Note: the PDK is modified. The flow below ran on ASAP7 with modified .lib files, in which the cells' delays, pin capacitances and power were randomly rescaled. The results are therefore not those of the original ASAP7. The other PDK files (.lef, .gds, wire RC) are unchanged.

===== src/rtl/circle_sequencer.sv =====
// circle_sequencer: command front-end for the circle drawing engine.
// Accepts one circle command over valid/ready, optionally clears the frame
// to a background colour, then holds the engine's level start until done.
// Optional feature macro: CIRCLE_SEQ_CLEAR_EN (frame clear before each circle).
module circle_sequencer #(
  parameter int SCREEN_W = 160,
  parameter int SCREEN_H = 120
) (
  input  logic       clk,
  input  logic       rst_n,
  input  logic       cmd_valid,
  output logic       cmd_ready,
  input  logic [7:0] cmd_centre_x,
  input  logic [6:0] cmd_centre_y,
  input  logic [7:0] cmd_radius,
  input  logic [2:0] cmd_colour,
  input  logic [2:0] bg_colour,
  output logic       circ_start,
  output logic [7:0] circ_centre_x,
  output logic [6:0] circ_centre_y,
  output logic [7:0] circ_radius,
  output logic [2:0] circ_colour,
  input  logic       circ_done,
  input  logic [7:0] circ_x,
  input  logic [6:0] circ_y,
  input  logic [2:0] circ_colour_in,
  input  logic       circ_plot,
  output logic [7:0] vga_x,
  output logic [6:0] vga_y,
  output logic [2:0] vga_colour,
  output logic       vga_plot,
  output logic       busy,
  output logic       done
);

  typedef enum logic [1:0] {IDLE, CLEAR, DRAW, RELEASE} state_t;

  typedef struct packed {
    logic [7:0] cx;
    logic [6:0] cy;
    logic [7:0] r;
    logic [2:0] col;
  } circ_cmd_t;

  state_t    state_q, state_d;
  circ_cmd_t cmd_q;
  logic      accept;

  assign accept = cmd_valid && cmd_ready;

`ifdef CIRCLE_SEQ_CLEAR_EN
  localparam logic [7:0] X_MAX = 8'(SCREEN_W - 1);
  localparam logic [6:0] Y_MAX = 7'(SCREEN_H - 1);

  logic [7:0] clr_x;
  logic [6:0] clr_y;
  logic [2:0] bg_q;
  logic       clr_last;

  assign clr_last = (clr_x == X_MAX) && (clr_y == Y_MAX);

  // Raster scan counters: x fastest, wrap to the next row at the right edge.
  always_ff @(posedge clk) begin
    if (!rst_n) begin
      clr_x <= '0;
      clr_y <= '0;
    end else if (accept) begin
      clr_x <= '0;
      clr_y <= '0;
    end else if (state_q == CLEAR) begin
      if (clr_x == X_MAX) begin
        clr_x <= '0;
        clr_y <= (clr_y == Y_MAX) ? '0 : clr_y + 7'd1;
      end else begin
        clr_x <= clr_x + 8'd1;
      end
    end
  end

  // Background colour is captured with the command it belongs to.
  always_ff @(posedge clk) begin
    if (!rst_n)      bg_q <= '0;
    else if (accept) bg_q <= bg_colour;
  end
`else
  // Background colour has no consumer when the clear phase is compiled out.
  logic unused_bg;
  assign unused_bg = ^bg_colour;
`endif

  // State register.
  always_ff @(posedge clk) begin
    if (!rst_n) state_q <= IDLE;
    else        state_q <= state_d;
  end

  // Command fields held stable from acceptance until the next accept.
  always_ff @(posedge clk) begin
    if (!rst_n)      cmd_q <= '0;
    else if (accept) cmd_q <= '{cx: cmd_centre_x, cy: cmd_centre_y,
                                r: cmd_radius, col: cmd_colour};
  end

  // Next-state: clear (optional), draw until engine done, one release cycle.
  always_comb begin
    state_d = state_q;
    case (state_q)
      IDLE: begin
`ifdef CIRCLE_SEQ_CLEAR_EN
        if (accept) state_d = CLEAR;
`else
        if (accept) state_d = DRAW;
`endif
      end
`ifdef CIRCLE_SEQ_CLEAR_EN
      CLEAR:   if (clr_last) state_d = DRAW;
`endif
      DRAW:    if (circ_done) state_d = RELEASE;
      RELEASE: state_d = IDLE;
      default: state_d = IDLE;
    endcase
  end

  // VGA mux: clear pixels, engine pass-through in DRAW, quiet otherwise.
  always_comb begin
    vga_x      = '0;
    vga_y      = '0;
    vga_colour = '0;
    vga_plot   = 1'b0;
    case (state_q)
`ifdef CIRCLE_SEQ_CLEAR_EN
      CLEAR: begin
        vga_x      = clr_x;
        vga_y      = clr_y;
        vga_colour = bg_q;
        vga_plot   = 1'b1;
      end
`endif
      DRAW: begin
        vga_x      = circ_x;
        vga_y      = circ_y;
        vga_colour = circ_colour_in;
        vga_plot   = circ_plot;
      end
      default: ;
    endcase
  end

  assign cmd_ready     = (state_q == IDLE);
  assign busy          = (state_q != IDLE);
  assign done          = (state_q == RELEASE);
  assign circ_start    = (state_q == DRAW);
  assign circ_centre_x = cmd_q.cx;
  assign circ_centre_y = cmd_q.cy;
  assign circ_radius   = cmd_q.r;
  assign circ_colour   = cmd_q.col;

endmodule


===== config.mk =====
export PLATFORM = asap7
export DESIGN_NAME = circle_sequencer
export DESIGN_NICKNAME = d
export VERILOG_FILES = /design/src/rtl/circle_sequencer.sv
export SDC_FILE = /design/constraint.sdc
export NUM_CORES = 1
export LEC_CHECK = 0
export BC_NLDM_LIB_FILES = /design/modified/asap7sc7p5t_AO_RVT_FF_nldm_211120.lib /design/modified/asap7sc7p5t_INVBUF_RVT_FF_nldm_220122.lib /design/modified/asap7sc7p5t_OA_RVT_FF_nldm_211120.lib /design/modified/asap7sc7p5t_SIMPLE_RVT_FF_nldm_211120.lib /design/modified/asap7sc7p5t_SEQ_RVT_FF_nldm_220123.lib
export BUFFER_PORTS_ARGS = -buffer_cell BUFx4_ASAP7_75t_R
export CORE_ASPECT_RATIO = 0.9
export CORE_MARGIN = 2
export CORE_UTILIZATION = 35
export CORNER = BC
export CTS_CLUSTER_DIAMETER = 25
export DETAILED_ROUTE_END_ITERATION = 6
export MAX_ROUTING_LAYER = M5
export PLACE_DENSITY = 0.66
export SYNTH_ARGS = -nofsm -noshare
export SYNTH_HDL_FRONTEND = slang
export SYNTH_SLANG_ARGS = --single-unit

===== constraint.sdc =====
# times in ps, capacitances in fF
create_clock -name clk -period 130 [get_ports clk]
set_clock_uncertainty 5 [all_clocks]
set_input_delay 26 -clock clk [delete_from_list [all_inputs] [get_ports clk]]
set_output_delay 26 -clock clk [all_outputs]
set_load 2 [all_outputs]

===== asap7_excerpts/config.mk =====
# From asap7/config.mk (excerpt)
# The design's config.mk overrides what is set with ?=.
export DONT_USE_CELLS          = *x1p*_ASAP7* *xp*_ASAP7*
export DONT_USE_CELLS          += SDF* ICG*
export PLACE_DENSITY ?= 0.60
export MIN_ROUTING_LAYER       ?= M2
export MIN_CLK_ROUTING_LAYER   ?= M4
export MAX_ROUTING_LAYER       ?= M7

===== asap7_excerpts/tech.lef =====
# From asap7/lef/asap7_tech_1x_201209.lef (excerpt)
LAYER M2
  TYPE ROUTING ;
  DIRECTION HORIZONTAL ;
  WIDTH 0.018 ;
  PITCH 0.045 0.036 ;
END M2
LAYER M3
  TYPE ROUTING ;
  DIRECTION VERTICAL ;
  PITCH 0.036 ;
  WIDTH 0.018 ;
END M3
LAYER M4
  TYPE ROUTING ;
  DIRECTION HORIZONTAL ;
  PITCH 0.048 ;
  WIDTH 0.024 ;
END M4
LAYER M5
  TYPE ROUTING ;
  DIRECTION VERTICAL ;
  PITCH 0.048 ;
  WIDTH 0.024 ;
END M5
LAYER M6
  TYPE ROUTING ;
  DIRECTION HORIZONTAL ;
  PITCH 0.064 ;
  WIDTH 0.032 ;
END M6
LAYER M7
  TYPE ROUTING ;
  DIRECTION VERTICAL ;
  PITCH 0.064 ;
  WIDTH 0.032 ;
  TYPE ROUTING ;
  DIRECTION VERTICAL ;
END M7
# From asap7/lef/asap7sc7p5t_28_R_1x_220121a.lef (excerpt)
SITE asap7sc7p5t
  CLASS CORE ;
  SIZE 0.054 BY 0.270 ;
END asap7sc7p5t

===== asap7_excerpts/setRC.tcl =====
# From asap7/setRC.tcl (excerpt)
# Resistance in kohm and capacitance in fF, per um of wire. Final timing uses extracted values instead.
set_layer_rc -layer M2 -resistance 4.62311E-02 -capacitance 1.84542E-01
set_layer_rc -layer M3 -resistance 3.63251E-02 -capacitance 1.53955E-01
set_layer_rc -layer M4 -resistance 2.03083E-02 -capacitance 1.89434E-01
set_layer_rc -layer M5 -resistance 1.93005E-02 -capacitance 1.71593E-01
set_layer_rc -layer M6 -resistance 1.18619E-02 -capacitance 1.76146E-01
set_layer_rc -layer M7 -resistance 1.25311E-02 -capacitance 1.47030E-01
set_wire_rc -signal -resistance 3.23151E-02 -capacitance 1.73323E-01
set_wire_rc -clock -resistance 5.13971E-02 -capacitance 1.44549E-01

===== asap7_excerpts/modified/cells.lib =====
/* Modified .lib (not the original ASAP7 values) */
/* Excerpt of the modified library that the flow read. It holds, for a selection of cell families,
   the type with the most total area after synthesis of the first run. It also covers part of the
   worst setup path after layout of the first run. Some of that path's arcs have their delay table,
   with only the index points near the path's slews and loads. Further tables are examples, with
   their first few index points only. Units and nominal conditions, the same in each file, are given
   once. Other cells, attributes and tables are omitted. */
/* /design/modified/asap7sc7p5t_AO_RVT_FF_nldm_211120.lib (modified) */
library (asap7sc7p5t_AO_RVT_FF_nldm_211120) {
  delay_model : table_lookup;
  capacitive_load_unit (1,ff);
  leakage_power_unit : "1pW";
  time_unit : "1ps";
  voltage_unit : "1V";
  input_threshold_pct_fall : 50;
  input_threshold_pct_rise : 50;
  nom_voltage : 0.77;
  output_threshold_pct_fall : 50;
  output_threshold_pct_rise : 50;
  slew_lower_threshold_pct_fall : 10;
  slew_lower_threshold_pct_rise : 10;
  slew_upper_threshold_pct_fall : 90;
  slew_upper_threshold_pct_rise : 90;
  lu_table_template (delay_template_7x7_x1) {
    variable_1 : input_net_transition;
    variable_2 : total_output_net_capacitance;
  }
  power_lut_template (power_template_7x7_x1) {
    variable_1 : input_transition_time;
    variable_2 : total_output_net_capacitance;
  }
  cell (AO31x2_ASAP7_75t_R) {
    area : 0.23328;
    leakage_power () {
      value : 60.9452;
    }
    pin (Y) {
      direction : output;
      function : "(A1 * A2 * A3) + (B)";
      timing () {
        related_pin : "A1";
        timing_sense : positive_unate;
        timing_type : combinational;
        cell_rise (delay_template_7x7_x1) {
          index_1 ("5, 10");
          index_2 ("1.44, 2.88, 5.76");
          values ( \
            "9.06505, 10.5712, 13.1575", \
            "9.88923, 11.3957, 13.9446" \
          );
        }
      }
      internal_power () {
        related_pin : "B";
        when : "(!A1 * !A2 * !A3)";
        rise_power (power_template_7x7_x1) {
          index_1 ("5, 10");
          index_2 ("1.44, 2.88, 5.76");
          values ( \
            "0.099493, 0.105562, 0.111943", \
            "0.0928161, 0.0979054, 0.10433" \
          );
        }
      }
    }
    pin (A1) {
      direction : input;
      capacitance : 0.915091;
    }
    pin (A2) {
      direction : input;
      capacitance : 0.856676;
    }
    pin (A3) {
      direction : input;
      capacitance : 0.849224;
    }
    pin (B) {
      direction : input;
      capacitance : 0.737019;
    }
  }
}
/* /design/modified/asap7sc7p5t_INVBUF_RVT_FF_nldm_220122.lib (modified) */
library (asap7sc7p5t_INVBUF_RVT_FF_nldm_211120) {
  lu_table_template (delay_template_7x7_x1) {
    variable_1 : input_net_transition;
    variable_2 : total_output_net_capacitance;
  }
  cell (BUFx10_ASAP7_75t_R) {
    area : 0.20412;
    pin (Y) {
      direction : output;
      function : "A";
      timing () {
        related_pin : "A";
        timing_sense : positive_unate;
        timing_type : combinational;
        cell_fall (delay_template_7x7_x1) {
          index_1 ("20, 40");
          index_2 ("5.76, 11.52, 23.04");
          values ( \
            "18.8007, 20.726, 23.9215", \
            "23.8999, 25.9029, 29.1834" \
          );
        }
      }
    }
    pin (A) {
      direction : input;
      capacitance : 1.28198;
    }
  }
  cell (BUFx2_ASAP7_75t_R) {
    area : 0.0729;
    leakage_power () {
      value : 56.5361;
    }
    pin (Y) {
      direction : output;
      function : "A";
    }
    pin (A) {
      direction : input;
      capacitance : 0.55396;
    }
  }
  cell (INVx1_ASAP7_75t_R) {
    area : 0.04374;
    leakage_power () {
      value : 23.8098;
    }
    pin (Y) {
      direction : output;
      function : "!A";
    }
    pin (A) {
      direction : input;
      capacitance : 0.512787;
    }
  }
  cell (INVx3_ASAP7_75t_R) {
    area : 0.0729;
    pin (Y) {
      direction : output;
      function : "!A";
      timing () {
        related_pin : "A";
        timing_sense : negative_unate;
        timing_type : combinational;
        cell_rise (delay_template_7x7_x1) {
          index_1 ("5, 10, 20");
          index_2 ("1.44, 2.88");
          values ( \
            "2.68728, 3.50366", \
            "3.42477, 4.49122", \
            "4.47811, 5.87185" \
          );
        }
      }
    }
    pin (A) {
      direction : input;
      capacitance : 1.46959;
    }
  }
}
/* /design/modified/asap7sc7p5t_OA_RVT_FF_nldm_211120.lib (modified) */
library (asap7sc7p5t_OA_RVT_FF_nldm_211120) {
  lu_table_template (delay_template_7x7_x1) {
    variable_1 : input_net_transition;
    variable_2 : total_output_net_capacitance;
  }
  cell (OA211x2_ASAP7_75t_R) {
    area : 0.11664;
    leakage_power () {
      value : 43.948;
    }
    pin (Y) {
      direction : output;
      function : "(A1 * B * C) + (A2 * B * C)";
      timing () {
        related_pin : "A1";
        timing_sense : positive_unate;
        timing_type : combinational;
        cell_rise (delay_template_7x7_x1) {
          index_1 ("5, 10");
          index_2 ("1.44, 2.88, 5.76");
          values ( \
            "10.841, 12.4564, 15.1243", \
            "11.6361, 13.1978, 15.8785" \
          );
        }
      }
    }
    pin (A1) {
      direction : input;
      capacitance : 0.367993;
    }
    pin (A2) {
      direction : input;
      capacitance : 0.387885;
    }
    pin (B) {
      direction : input;
      capacitance : 0.297172;
    }
    pin (C) {
      direction : input;
      capacitance : 0.304137;
    }
  }
}
/* /design/modified/asap7sc7p5t_SIMPLE_RVT_FF_nldm_211120.lib (modified) */
library (asap7sc7p5t_SIMPLE_RVT_FF_nldm_250407) {
  lu_table_template (delay_template_7x7) {
    variable_1 : input_net_transition;
    variable_2 : total_output_net_capacitance;
  }
  power_lut_template (power_template_7x7) {
    variable_1 : input_transition_time;
    variable_2 : total_output_net_capacitance;
  }
  cell (AND2x4_ASAP7_75t_R) {
    area : 0.1458;
    pin (Y) {
      direction : output;
      function : "(A * B)";
      timing () {
        related_pin : "A";
        timing_sense : positive_unate;
        timing_type : combinational;
        cell_fall (delay_template_7x7) {
          index_1 ("5, 10");
          index_2 ("2.88, 5.76");
          values ( \
            "8.42042, 9.73677", \
            "9.42254, 10.7392" \
          );
        }
      }
    }
    pin (A) {
      direction : input;
      capacitance : 0.925198;
    }
    pin (B) {
      direction : input;
      capacitance : 0.891586;
    }
  }
  cell (AND5x1_ASAP7_75t_R) {
    area : 0.11664;
    cell_leakage_power : 41.5344;
    leakage_power () {
      value : 41.5344;
    }
    pin (Y) {
      direction : output;
      function : "(A * B * C * D * E)";
      internal_power () {
        related_pin : "E";
        rise_power (power_template_7x7) {
          index_1 ("5, 10");
          index_2 ("5.76, 11.52");
          values ( \
            "0.343557, 0.345154", \
            "0.338079, 0.338662" \
          );
        }
      }
    }
    pin (A) {
      direction : input;
      capacitance : 0.46394;
    }
    pin (B) {
      direction : input;
      capacitance : 0.427252;
    }
    pin (C) {
      direction : input;
      capacitance : 0.426093;
    }
    pin (D) {
      direction : input;
      capacitance : 0.425829;
    }
    pin (E) {
      direction : input;
      capacitance : 0.459532;
    }
  }
  cell (NAND3x1_ASAP7_75t_R) {
    area : 0.16038;
    cell_leakage_power : 84.0555;
    leakage_power () {
      value : 84.0555;
    }
    pin (Y) {
      direction : output;
      function : "(!A) + (!B) + (!C)";
      timing () {
        related_pin : "A";
        timing_sense : negative_unate;
        timing_type : combinational;
        cell_rise (delay_template_7x7) {
          index_1 ("5, 10, 20");
          index_2 ("0.72, 1.44");
          values ( \
            "3.99258, 5.20057", \
            "4.88823, 6.06721", \
            "6.26746, 7.76546" \
          );
        }
      }
    }
    pin (A) {
      direction : input;
      capacitance : 1.02289;
    }
    pin (B) {
      direction : input;
      capacitance : 0.995011;
    }
    pin (C) {
      direction : input;
      capacitance : 0.960055;
    }
  }
  cell (NOR2x1_ASAP7_75t_R) {
    area : 0.08748;
    cell_leakage_power : 19.2666;
    leakage_power () {
      value : 19.2666;
    }
    pin (Y) {
      direction : output;
      function : "(!A * !B)";
      timing () {
        related_pin : "A";
        timing_sense : negative_unate;
        timing_type : combinational;
        cell_rise (delay_template_7x7) {
          index_1 ("5, 10, 20");
          index_2 ("0.72, 1.44");
          values ( \
            "3.91273, 5.00209", \
            "4.61554, 5.73967", \
            "5.52098, 6.86126" \
          );
        }
      }
    }
    pin (A) {
      direction : input;
      capacitance : 0.980496;
    }
    pin (B) {
      direction : input;
      capacitance : 0.993771;
    }
  }
}
/* /design/modified/asap7sc7p5t_SEQ_RVT_FF_nldm_220123.lib (modified) */
library (asap7sc7p5t_SEQ_RVT_FF_nldm_220123) {
  lu_table_template (delay_template_7x7) {
    variable_1 : input_net_transition;
    variable_2 : total_output_net_capacitance;
  }
  power_lut_template (passive_power_template_7x1) {
    variable_1 : input_transition_time;
  }
  cell (DFFHQNx1_ASAP7_75t_R) {
    area : 0.2916;
    leakage_power () {
      value : 88.9118;
    }
    pin (QN) {
      direction : output;
      function : "IQN";
    }
    pin (CLK) {
      direction : input;
      capacitance : 0.396728;
      internal_power () {
        when : "(!D * !QN)";
        fall_power (passive_power_template_7x1) {
          index_1 ("5, 10");
          values ( \
            "0.386867, 0.383744" \
          );
        }
      }
    }
    pin (D) {
      direction : input;
      capacitance : 0.472226;
    }
    ff (IQN,IQNN) {
      clocked_on : "CLK";
      next_state : "!D";
    }
  }
  cell (DFFHQNx2_ASAP7_75t_R) {
    area : 0.30618;
    pin (QN) {
      direction : output;
      function : "IQN";
      timing () {
        related_pin : "CLK";
        timing_sense : non_unate;
        timing_type : rising_edge;
        cell_fall (delay_template_7x7) {
          index_1 ("10, 20, 40, 80");
          index_2 ("5.76, 11.52, 23.04");
          values ( \
            "49.9788, 59.3776, 74.5622", \
            "52.6022, 62.0017, 77.1869", \
            "56.3922, 65.7901, 80.979", \
            "61.3696, 70.756, 85.9589" \
          );
        }
      }
    }
    pin (CLK) {
      direction : input;
      capacitance : 0.396689;
    }
    pin (D) {
      direction : input;
      capacitance : 0.47238;
    }
    ff (IQN,IQNN) {
      clocked_on : "CLK";
      next_state : "!D";
    }
  }
}

Results with the modified .lib:
**Use of the excerpt's cells after synthesis of the first run**

Instances and area:

| cell | count | total area (µm²) |
|---|---|---|
| DFFHQNx1 | 28 | 8.165 |
| AO31x2 | 26 | 6.065 |
| AND5x1 | 26 | 3.033 |
| INVx1 | 27 | 1.181 |
| BUFx2 | 13 | 0.948 |
| NAND3x1 | 1 | 0.160 |
| OA211x2 | 1 | 0.117 |
| NOR2x1 | 1 | 0.087 |
| other types (6) | 31 | 3.047 |
| all cells | 154 | 22.803 |

**Cell delays on the worst setup path of the routed design of the first run**

Loads are pin plus wire capacitance. Wire resistance can move a delay away from a plain table lookup.

- Kind: register -> output
- Launch clock arrival: 30.7 ps

Arc by arc:

| cell | pins | edges | wire delay to the input (ps) | input slew (ps) | fanout | output load (fF) | arc delay (ps) | arrival at the output (ps) |
|---|---|---|---|---|---|---|---|---|
| DFFHQNx2 | CLK -> QN | rise -> fall | 0.0 | 24.5 | 5 | 5.95 | 53.6 | 84.4 |
| BUFx10 | A -> Y | fall -> fall | 0.2 | 28.4 | 5 | 4.13 | 20.3 | 104.8 |
| AND2x4 | A -> Y | fall -> fall | 0.5 | 7.2 | 2 | 2.90 | 8.8 | 114.1 |
| INVx3 | A -> Y | fall -> rise | 0.2 | 4.4 | 1 | 1.33 | 2.5 | 116.8 |
| BUFx6f | A -> Y | rise -> rise | 0.1 | 2.7 | 1 | 2.26 | 9.0 | 125.9 |

- Arrival time: 126.2 ps
- Data required time: 99.0 ps
- Slack: -27.2 ps

Results with the modified .lib:
==> impl_table.tex, run 1 <==
\begin{tabular}{lr}
\hline
Metric & Value \\
\hline
\multicolumn{2}{l}{\textbf{Status}} \\
\quad Status & finished, violations left \\
\quad Violated checks & setup timing \\
\multicolumn{2}{l}{\textbf{Place}} \\
\quad Quantity of I/O buffers inserted on ports & 97 \\
\quad Worst slack, placed & 9.34 ps \\
\quad Cell Area, Placed & 33.2 um\^{}2 \\
\quad Placed cells & 293 \\
\quad HPWL after detailed placement & 503 um \\
\quad RD Place Congestion & 0.582 \\
\multicolumn{2}{l}{\textbf{Drt}} \\
\quad Post-detailed-routing wire length & 632 um \\
\quad Via count & 1861 \\
\quad DRC marker count from the first detailed-route iteration & 62 \\
\quad Detail-routed via count per cell & 6.06 \\
\quad DRC violations left & 0 \\
\quad Antenna Violating Nets Remaining & 0 \\
\quad Final routed wire length divided by cell count & slightly above 2 um \\
\quad Pre-antenna DRT Iters & 2 \\
\multicolumn{2}{l}{\textbf{Timing}} \\
\quad Least setup slack across all paths after layout & -27.2 ps \\
\quad Max-slew headroom & 0.780 \\
\quad Setup total negative slack & -588 ps \\
\quad Hold slack & between 2 and 2.5 ps \\
\quad Final critical path time including I/O delays and setup & 157 ps \\
\quad Achievable clock frequency & 6360 MHz \\
\quad Share of the clock period used by the worst path & 1.21 \\
\quad Unrepaired setup endpoints after global routing & true \\
\quad Final number of max-transition violations & 0 \\
\quad Final setup violation count & 23 \\
\quad Final hold violation count & 0 \\
\quad Slew at the pin with the worst max-slew slack & 70.5 ps \\
\multicolumn{2}{l}{\textbf{CTS}} \\
\quad Clock tree sinks & 28 \\
\quad Root buf cell & BUFx2 \\
\quad Deepest clock path buffer count & 2 \\
\quad Number of CTS-inserted buffers & 3 \\
\quad H-tree level count & 1 \\
\quad TritonCTS clock tree & done \\
\quad Clock-pin slew on the worst setup and hold paths & 25 ps \\
\quad Source-to-sink clock delay at the later pin of the worst-skew pair & between 30 and 40 ps \\
\multicolumn{2}{l}{\textbf{Pwr}} \\
\quad Power, Total & 541 uW \\
\quad Leakage power & 14.9 nW \\
\quad Total power divided by cell area & 15100 mW/mm\^{}2 \\
\quad Maximum ir drop on the vdd rail & 4980 uV \\
\multicolumn{2}{l}{\textbf{Global route}} \\
\quad Maximum number of pins on one net before global-route repair & 47 \\
\quad Global routing's busiest layer & M2 \\
\quad Number of global-route vias before repair & 1782 \\
\quad M2 routing resource usage after global routing & 0.0914 \\
\quad Grt M4 use & 0.0362 \\
\quad Grt total ovfl & 0 \\
\quad M3 Resource Use GR & 0.0850 \\
\quad Wire length of the first global-routing pass & $\sim$920 um \\
\quad GR Util All Layers & 0.0657 \\
\multicolumn{2}{l}{\textbf{Worst setup path}} \\
\quad Maximum fanout along the worst path & 5 \\
\quad Critical Path RT & between 90 and 100 ps \\
\quad Crit path kind & register to output pin \\
\quad Type of origin of the critical path & register \\
\quad CP Launch Point & state\_q[0]\$\_SDFFE\_PN0P\_ \\
\quad Critical register-to-register path startpoint & state\_q[0]\$\_SDFFE\_PN0P\_ \\
\quad Worst path max stage delay & 54 ps \\
\quad WP data arrival & 126 ps \\
\quad Worst-path cell chain & BUFx10, AND2x4, INVx3, BUFx6f \\
\quad Sort of element at the end of the critical path & output pin \\
\quad Cell with the largest stage delay on the worst path & DFFHQNx2 \\
\multicolumn{2}{l}{\textbf{Synth}} \\
\quad Number of register bits inferred by synthesis & 28 \\
\quad Number of distinct standard cells referenced by the synthesized netlist & 14 \\
\quad Share of synthesized registers carrying an async set or reset & 0 \\
\quad Cell taking the most area after synthesis & DFFHQNx1 \\
\quad Dominant cells by area after synthesis & DFFHQNx1 36\%, AO31x2 27\%, AND5x1 13\% \\
\quad Synth top area share & 0.358 \\
\quad Sequential share of the synthesized area & 0.358 \\
\quad Post-Syn Area & 22.8 um\^{}2 \\
\quad Count leader, synth & DFFHQNx1 \\
\quad Most used flip-flop cell after synthesis & DFFHQNx1 \\
\quad Commonest cells in the netlist & 28 x DFFHQNx1, 27 x INVx1, 26 x AND5x1, 26 x AO31x2, 19 x AND3x1 \\
\quad Ys Warns & 1 \\
\quad Mean area per synthesized cell & roughly 0.15 um\^{}2 \\
\quad Net count after synthesis & 206 \\
\quad Synthesized instance count & 154 \\
\multicolumn{2}{l}{\textbf{Final layout}} \\
\quad Final Non-Filler Cells & 307 \\
\quad Diodes inserted & 0 \\
\quad Final cell utilization of the core & 0.583 \\
\quad Layout overhead on the synthesized area & 57.0\% \\
\quad Area of all placed cells without fillers & between 30 and 40 um\^{}2 \\
\quad Share of cells above drive strength 1 & 0.605 \\
\quad Layout Nets & a little over 300 \\
\multicolumn{2}{l}{\textbf{Floorplan}} \\
\quad Die area & approximately 150 um\^{}2 \\
\quad Core footprint & 61.4 um\^{}2 \\
\quad Initial cell density of the core & 0.371 \\
\quad Cell row count & 27 \\
\quad Chip height & 11.7 um \\
\quad Die width & between 10 and 15 um \\
\quad Ports placed on the boundary & 101 \\
\multicolumn{2}{l}{\textbf{Run}} \\
\quad \# Max-Cap Violations & 0 \\
\multicolumn{2}{l}{\textbf{Min path}} \\
\quad Hold Path Origin & cmd\_centre\_y[4] \\
\quad Worst hold path class & input pin to register \\
\hline
\end{tabular}
-- worst max-delay path, delay by kind of cell, from the launching register on --
kind / cells / cell delay [ps]
AND/OR/NAND/NOR: 1 / 9
flip-flops: 1 / 54
buffers and inverters: 3 / 32
-- power breakdown --
| part | switching (mW) | internal (mW) | total, mW |
|---|---|---|---|
| clock | 0.0778 | 0.0456 | 0.123 |
| sequential | 0.00624 | 0.186 | 0.192 |
| combinational | 0.106 | 0.119 | 0.226 |
| total | 0.190 | 0.351 | 0.541 |
-- sequential cells by signal (all words and copies together) (netlist names) --
name / cells
circ_centre_x: 8
circ_radius: 8
circ_centre_y: 7
circ_colour: 3
state_q: 2
-- repair_timing --
action / 4_1_cts / 5_1_grt
endpoints found under the setup margin: 23 / 23
cloned: 0 / 3
pin swaps: 16 / 2
gates resized for setup: 33 / 23
hold buffers: 1 / 3
setup buffers: 0 / 3
endpoints found under the hold margin: 1 / 3
-- final cells by class --
type / instances / area [um^2]
flip-flops and latches: 28 / 8.18
inverters: 28 / 1.27
repair buffers: 116 / 12.9
multi-input cells: 77 / 11.5
well taps: 54 / 1.57
clock buffers: 4 / 0.394
fillers: 323 / 25.6
-- placed cells by master, fill, tap and decap left out --
| cell | count |
|---|---|
| AND2x2 | 1 |
| AND2x4 | 1 |
| AND3x1 | 19 |
| AND4x1 | 1 |
| AND5x1 | 26 |
| AO31x2 | 26 |
| BUFx10 | 1 |
| BUFx2 | 7 |
| BUFx3 | 9 |
| BUFx4 | 74 |
| BUFx4f | 2 |
| BUFx6f | 26 |
| BUFx8 | 1 |
| DFFHQNx1 | 27 |
| DFFHQNx2 | 1 |
| INVx1 | 26 |
| INVx2 | 1 |
| INVx3 | 1 |
| NAND3x1 | 1 |
| NOR2x2 | 1 |
| OA211x2 | 1 |
-- cell families after synthesis --
kind of cell	synth area share
AO/OA/AOI/OAI	0.271
buffers and inverters	0.142
AND/OR/NAND/NOR	0.229
flip-flops	0.358
-- path summary, 6_finish.rpt --
kind,end,slack [ps],cells after the start
worst max-delay path,busy,-27,4
worst min-delay path,circ_centre_y[4]$_SDFFE_PN0P_,2,3
worst max register to register,circ_centre_x[3]$_SDFFE_PN0P_,5,4
worst min register to register,circ_colour[0]$_SDFFE_PN0P_,28,2
-- routing by layer --
layer,wire length [um],vias up,share of wire
M1,-,764,-
M2,215,913,0.34
M3,246,135,0.39
M4,99,49,0.16
M5,70,0,0.11
M6,0,0,0
M7,0,-,0
(Power assumes the default switching activity.)
==> run 2: changes to the inputs <==
--- a/config.mk
+++ b/config.mk
@@ -5,6 +5,7 @@
 export SDC_FILE = /design/constraint.sdc
 export NUM_CORES = 1
 export LEC_CHECK = 0
+export ABC_AREA = 1
 export BC_NLDM_LIB_FILES = /design/modified/asap7sc7p5t_AO_RVT_FF_nldm_211120.lib /design/modified/asap7sc7p5t_INVBUF_RVT_FF_nldm_220122.lib /design/modified/asap7sc7p5t_OA_RVT_FF_nldm_211120.lib /design/modified/asap7sc7p5t_SIMPLE_RVT_FF_nldm_211120.lib /design/modified/asap7sc7p5t_SEQ_RVT_FF_nldm_220123.lib
 export BUFFER_PORTS_ARGS = -buffer_cell BUFx4_ASAP7_75t_R
 export CORE_ASPECT_RATIO = 0.9
@@ -13,8 +14,8 @@
 export CORNER = BC
 export CTS_CLUSTER_DIAMETER = 25
 export DETAILED_ROUTE_END_ITERATION = 6
+export GPL_ROUTABILITY_DRIVEN = 0
 export MAX_ROUTING_LAYER = M5
-export PLACE_DENSITY = 0.66
 export SYNTH_ARGS = -nofsm -noshare
 export SYNTH_HDL_FRONTEND = slang
 export SYNTH_SLANG_ARGS = --single-unit
Results with the modified .lib:
==> run 2 against run 1 <==
Against the previous run:
- the flow still finishes with violations (setup timing)
- largest power group unchanged
- first-iteration DRC count shrank 47%
- sequential share of layout area shrank 1.6 points
- worst hold slack gained 2.0 ps
==> impl_table.tex, run 2 <==
\begin{tabular}{lr}
\hline
Metric & Value \\
\hline
\multicolumn{2}{l}{\textbf{Pwr}} \\
\quad Total power divided by cell area & 16000 mW/mm\^{}2 (was 15100 mW/mm\^{}2) \\
\quad Maximum ir drop on the vdd rail & 4760 uV (was 4980 uV) \\
\quad Power, Total & 615 uW (was 541 uW) \\
\quad Leakage power & 14.1 nW (was 14.9 nW) \\
\multicolumn{2}{l}{\textbf{Floorplan}} \\
\quad Chip height & 11.9 um (was 11.7 um) \\
\quad Ports placed on the boundary & 101 (unchanged) \\
\quad Core footprint & 66.1 um\^{}2 (was 61.4 um\^{}2) \\
\quad Cell row count & 28 (was 27) \\
\quad Die area & 153 um\^{}2 (was 146 um\^{}2) \\
\quad Initial cell density of the core & 0.371 (about the same) \\
\quad Die width & 12.8 um (was 12.5 um) \\
\multicolumn{2}{l}{\textbf{Timing}} \\
\quad Unrepaired setup endpoints after global routing & true (unchanged) \\
\quad Share of the clock period used by the worst path & 1.15 (was 1.21) \\
\quad Final number of max-transition violations & 0 (unchanged) \\
\quad Final hold violation count & 0 (unchanged) \\
\quad Least setup slack across all paths after layout & -19.9 ps (was -27.2 ps) \\
\quad Slew at the pin with the worst max-slew slack & 66.3 ps (was 70.5 ps) \\
\quad Final critical path time including I/O delays and setup & 150 ps (was 157 ps) \\
\quad Hold slack & 4.32 ps (was 2.33 ps) \\
\quad Final setup violation count & 23 (unchanged) \\
\quad Max-slew headroom & 0.793 (was 0.780) \\
\quad Achievable clock frequency & 6670 MHz (was 6360 MHz) \\
\multicolumn{2}{l}{\textbf{CTS}} \\
\quad Number of CTS-inserted buffers & 3 (unchanged) \\
\quad Source-to-sink clock delay at the later pin of the worst-skew pair & 31 ps (about the same) \\
\quad TritonCTS clock tree & done (unchanged) \\
\quad Clock tree sinks & 28 (unchanged) \\
\quad Root buf cell & BUFx2 (unchanged) \\
\quad H-tree level count & 1 (unchanged) \\
\quad Deepest clock path buffer count & 2 (unchanged) \\
\quad Clock-pin slew on the worst setup and hold paths & 24 ps (was 25 ps) \\
\multicolumn{2}{l}{\textbf{Worst setup path}} \\
\quad Type of origin of the critical path & register (unchanged) \\
\quad Capture instance of the worst register-to-register path & circ\_centre\_x[4]\$\_SDFFE\_PN0P\_ (was circ\_centre\_x[3]\$\_SDFFE\_PN0P\_) \\
\quad Critical Path RT & 99 ps (about the same) \\
\quad Critical register-to-register path startpoint & state\_q[1]\$\_SDFFE\_PN0P\_ (was state\_q[0]\$\_SDFFE\_PN0P\_) \\
\quad Slack of the worst reg-to-reg path & 5 ps (about the same) \\
\quad WP data arrival & 119 ps (was 126 ps) \\
\quad Maximum fanout along the worst path & 24 (was 5) \\
\quad Crit path kind & register to output pin (unchanged) \\
\quad Reg2reg path depth & 7 (was 4) \\
\quad Sort of element at the end of the critical path & output pin (unchanged) \\
\multicolumn{2}{l}{\textbf{Synth}} \\
\quad Sequential share of the synthesized area & 0.333 (was 0.358) \\
\quad Share of synthesized registers carrying an async set or reset & 0 (unchanged) \\
\quad Number of distinct standard cells referenced by the synthesized netlist & 15 (was 14) \\
\quad Count leader, synth & OAI21x1 (was DFFHQNx1) \\
\quad Dominant cells by area after synthesis & DFFHQNx1 33\%, OAI21x1 25\%, NOR2x2 11\% (was DFFHQNx1 36\%, AO31x2 27\%, AND5x1 13\%) \\
\quad Most used flip-flop cell after synthesis & DFFHQNx1 (unchanged) \\
\quad Synth top area share & 0.333 (was 0.358) \\
\quad Number of register bits inferred by synthesis & 28 (unchanged) \\
\quad Commonest cells in the netlist & 52 x OAI21x1, 36 x INVx1, 28 x DFFHQNx1 (was 28 x DFFHQNx1, 27 x INVx1, 26 x AND5x1, 26 x AO31x2, 19 x AND3x1) \\
\quad Post-Syn Area & 24.6 um\^{}2 (was 22.8 um\^{}2) \\
\quad Cell taking the most area after synthesis & DFFHQNx1 (unchanged) \\
\quad Mean area per synthesized cell & 0.122 um\^{}2 (was 0.148 um\^{}2) \\
\quad Synthesized instance count & 202 (was 154) \\
\quad Ys Warns & 1 (unchanged) \\
\quad Net count after synthesis & 254 (was 206) \\
\multicolumn{2}{l}{\textbf{Final layout}} \\
\quad Highest-count cells in the layout ignoring fill and taps & 75 x BUFx4, 52 x OAI21x1, 35 x INVx1 (was 74 x BUFx4, 27 x DFFHQNx1) \\
\quad Area of all placed cells without fillers & 38.5 um\^{}2 (was 35.8 um\^{}2) \\
\quad Most common cell after layout, fill and taps aside & BUFx4 (unchanged) \\
\quad Final Non-Filler Cells & 381 (was 307) \\
\quad Share of cells above drive strength 1 & 0.554 (was 0.605) \\
\quad Diodes inserted & 0 (unchanged) \\
\quad Layout overhead on the synthesized area & 56.8\% (was 57.0\%) \\
\quad Layout Nets & 379 (was 306) \\
\quad Layout filler cell count & 375 (was 323) \\
\multicolumn{2}{l}{\textbf{Drt}} \\
\quad Antenna Violating Nets Remaining & 0 (unchanged) \\
\quad Wire length on M3 & 251 um (was 246 um) \\
\quad DRC marker count from the first detailed-route iteration & 33 (was 62) \\
\quad DRC violations left & 0 (unchanged) \\
\quad Post-detailed-routing wire length & 632 um (unchanged) \\
\quad Routed length on M4 & 93 um (was 99 um) \\
\quad Wire length the detailed router placed on M2 & 219 um (was 215 um) \\
\quad Via count & 1965 (was 1861) \\
\quad Detail-routed via count per cell & 5.16 (was 6.06) \\
\quad Pre-antenna DRT Iters & 2 (unchanged) \\
\quad Final routed wire length divided by cell count & 1.66 um (was 2.06 um) \\
\multicolumn{2}{l}{\textbf{Global route}} \\
\quad Wire length of the first global-routing pass & 986 um (was 917 um) \\
\quad Number of global-route vias before repair & 1973 (was 1782) \\
\quad Grt total ovfl & 0 (unchanged) \\
\quad Maximum number of pins on one net before global-route repair & 29 (was 47) \\
\quad GR Util All Layers & 0.0656 (was 0.0657) \\
\multicolumn{2}{l}{\textbf{Place}} \\
\quad Cell Area, Placed & 34.9 um\^{}2 (was 33.2 um\^{}2) \\
\quad HPWL after detailed placement & 508 um (was 503 um) \\
\quad Placed cells & 345 (was 293) \\
\quad Quantity of I/O buffers inserted on ports & 97 (unchanged) \\
\quad Worst slack, placed & 13.8 ps (was 9.34 ps) \\
\multicolumn{2}{l}{\textbf{Status}} \\
\quad Violated checks & setup timing (unchanged) \\
\quad Status & finished, violations left (unchanged) \\
\multicolumn{2}{l}{\textbf{Min path}} \\
\quad Hold-critical path endpoint & state\_q[1]\$\_SDFFE\_PN0P\_ (was circ\_centre\_y[4]\$\_SDFFE\_PN0P\_) \\
\quad Hold Path Origin & cmd\_valid (was cmd\_centre\_y[4]) \\
\quad Depth of the worst hold-timing path & 2 (was 3) \\
\quad Worst hold path class & input pin to register (unchanged) \\
\multicolumn{2}{l}{\textbf{Run}} \\
\quad \# Max-Cap Violations & 0 (unchanged) \\
\hline
\end{tabular}
run 2: cell count changes after synthesis, sizes merged, moves of 2 or more:
cell / previous run / this run
AND2: 2 / 0
AND5: 26 / 0
NOR2: 1 / 28
BUF: 21 / 15
AO31: 26 / 0
INV: 28 / 56
OAI21: 0 / 52
run 2: area by class of cell:
cell class	instances	area [um^2]	area share
Clock buffer	3	0.219	0.00568
Inverter	56	2.77	0.0719
Multi-Input combinational cell	103	11.9	0.308
Sequential cell	28	8.16	0.212
Tap cell	56	1.63	0.0424
Timing Repair Buffer	135	13.9	0.360
run 2: kinds of logic (layout without fill, tap and decap cells):
kind of cell,Yosys count,count (layout),synth area share
flip-flops,28,28,0.333
AND/OR/NAND/NOR,50,50,0.232
AO/OA/AOI/OAI,53,53,0.252
buffers and inverters,71,194,0.184
run 2: per-stage QoR:
stage / utilization / TNS, ps
after floorplan: - / 0
after global placement: 0.527 / 0
after detailed placement: 0.527 / 0
after CTS: 0.561 / -480
after global routing: 0.582 / -512
final: 0.582 / -415
run 2: repair_timing:
action | in CTS | in global routing
resized for setup | 4 | 40
hold endpoints to repair | 27 | 0
setup endpoints to repair | 23 | 23
setup buffers | 0 | 6
hold buffers | 27 | 0
pin swaps | 0 | 7
run 2: where the power goes:
| group | switching, mW | internal, mW |
|---|---|---|
| clock | 0.0772 | 0.0220 |
| sequential | 0.0162 | 0.189 |
| combinational | 0.163 | 0.148 |
| total | 0.256 | 0.359 |
run 2: per-layer routing:
layer | vias up | part of all wire | GRT usage
M4 | 56 | 0.15 | 0.0354
M1 | 855 | - | -
M5 | 0 | 0.11 | 0.0320
M7 | - | 0 | -
M2 | 928 | 0.35 | 0.0956
M3 | 126 | 0.40 | 0.0877
M6 | 0 | 0 | -
run 2: how the worst max path moves through the flow:
| stage | from | end | slack, ps | cells after the start |
|---|---|---|---|---|
| 2_1_floorplan | state_q[0]$_SDFFE_PN0P_ | vga_colour[0] | 14 | 2 |
| 3_3_place_gp | state_q[0]$_SDFFE_PN0P_ | cmd_ready | 14 | 4 |
| 3_5_place_dp | state_q[0]$_SDFFE_PN0P_ | cmd_ready | 14 | 4 |
| 4_1_cts | state_q[1]$_SDFFE_PN0P_ | vga_y[1] | -22 | 3 |
| 5_1_grt | state_q[1]$_SDFFE_PN0P_ | cmd_ready | -26 | 4 |
| 6_report | state_q[0]$_SDFFE_PN0P_ | circ_start | -20 | 4 |
run 2: worst max-delay path, stage by stage (launching register included):
cell and delay (ps):
DFFHQNx1 39, BUFx6f 18, INVx1 6, NOR2x1 4, BUFx4 17
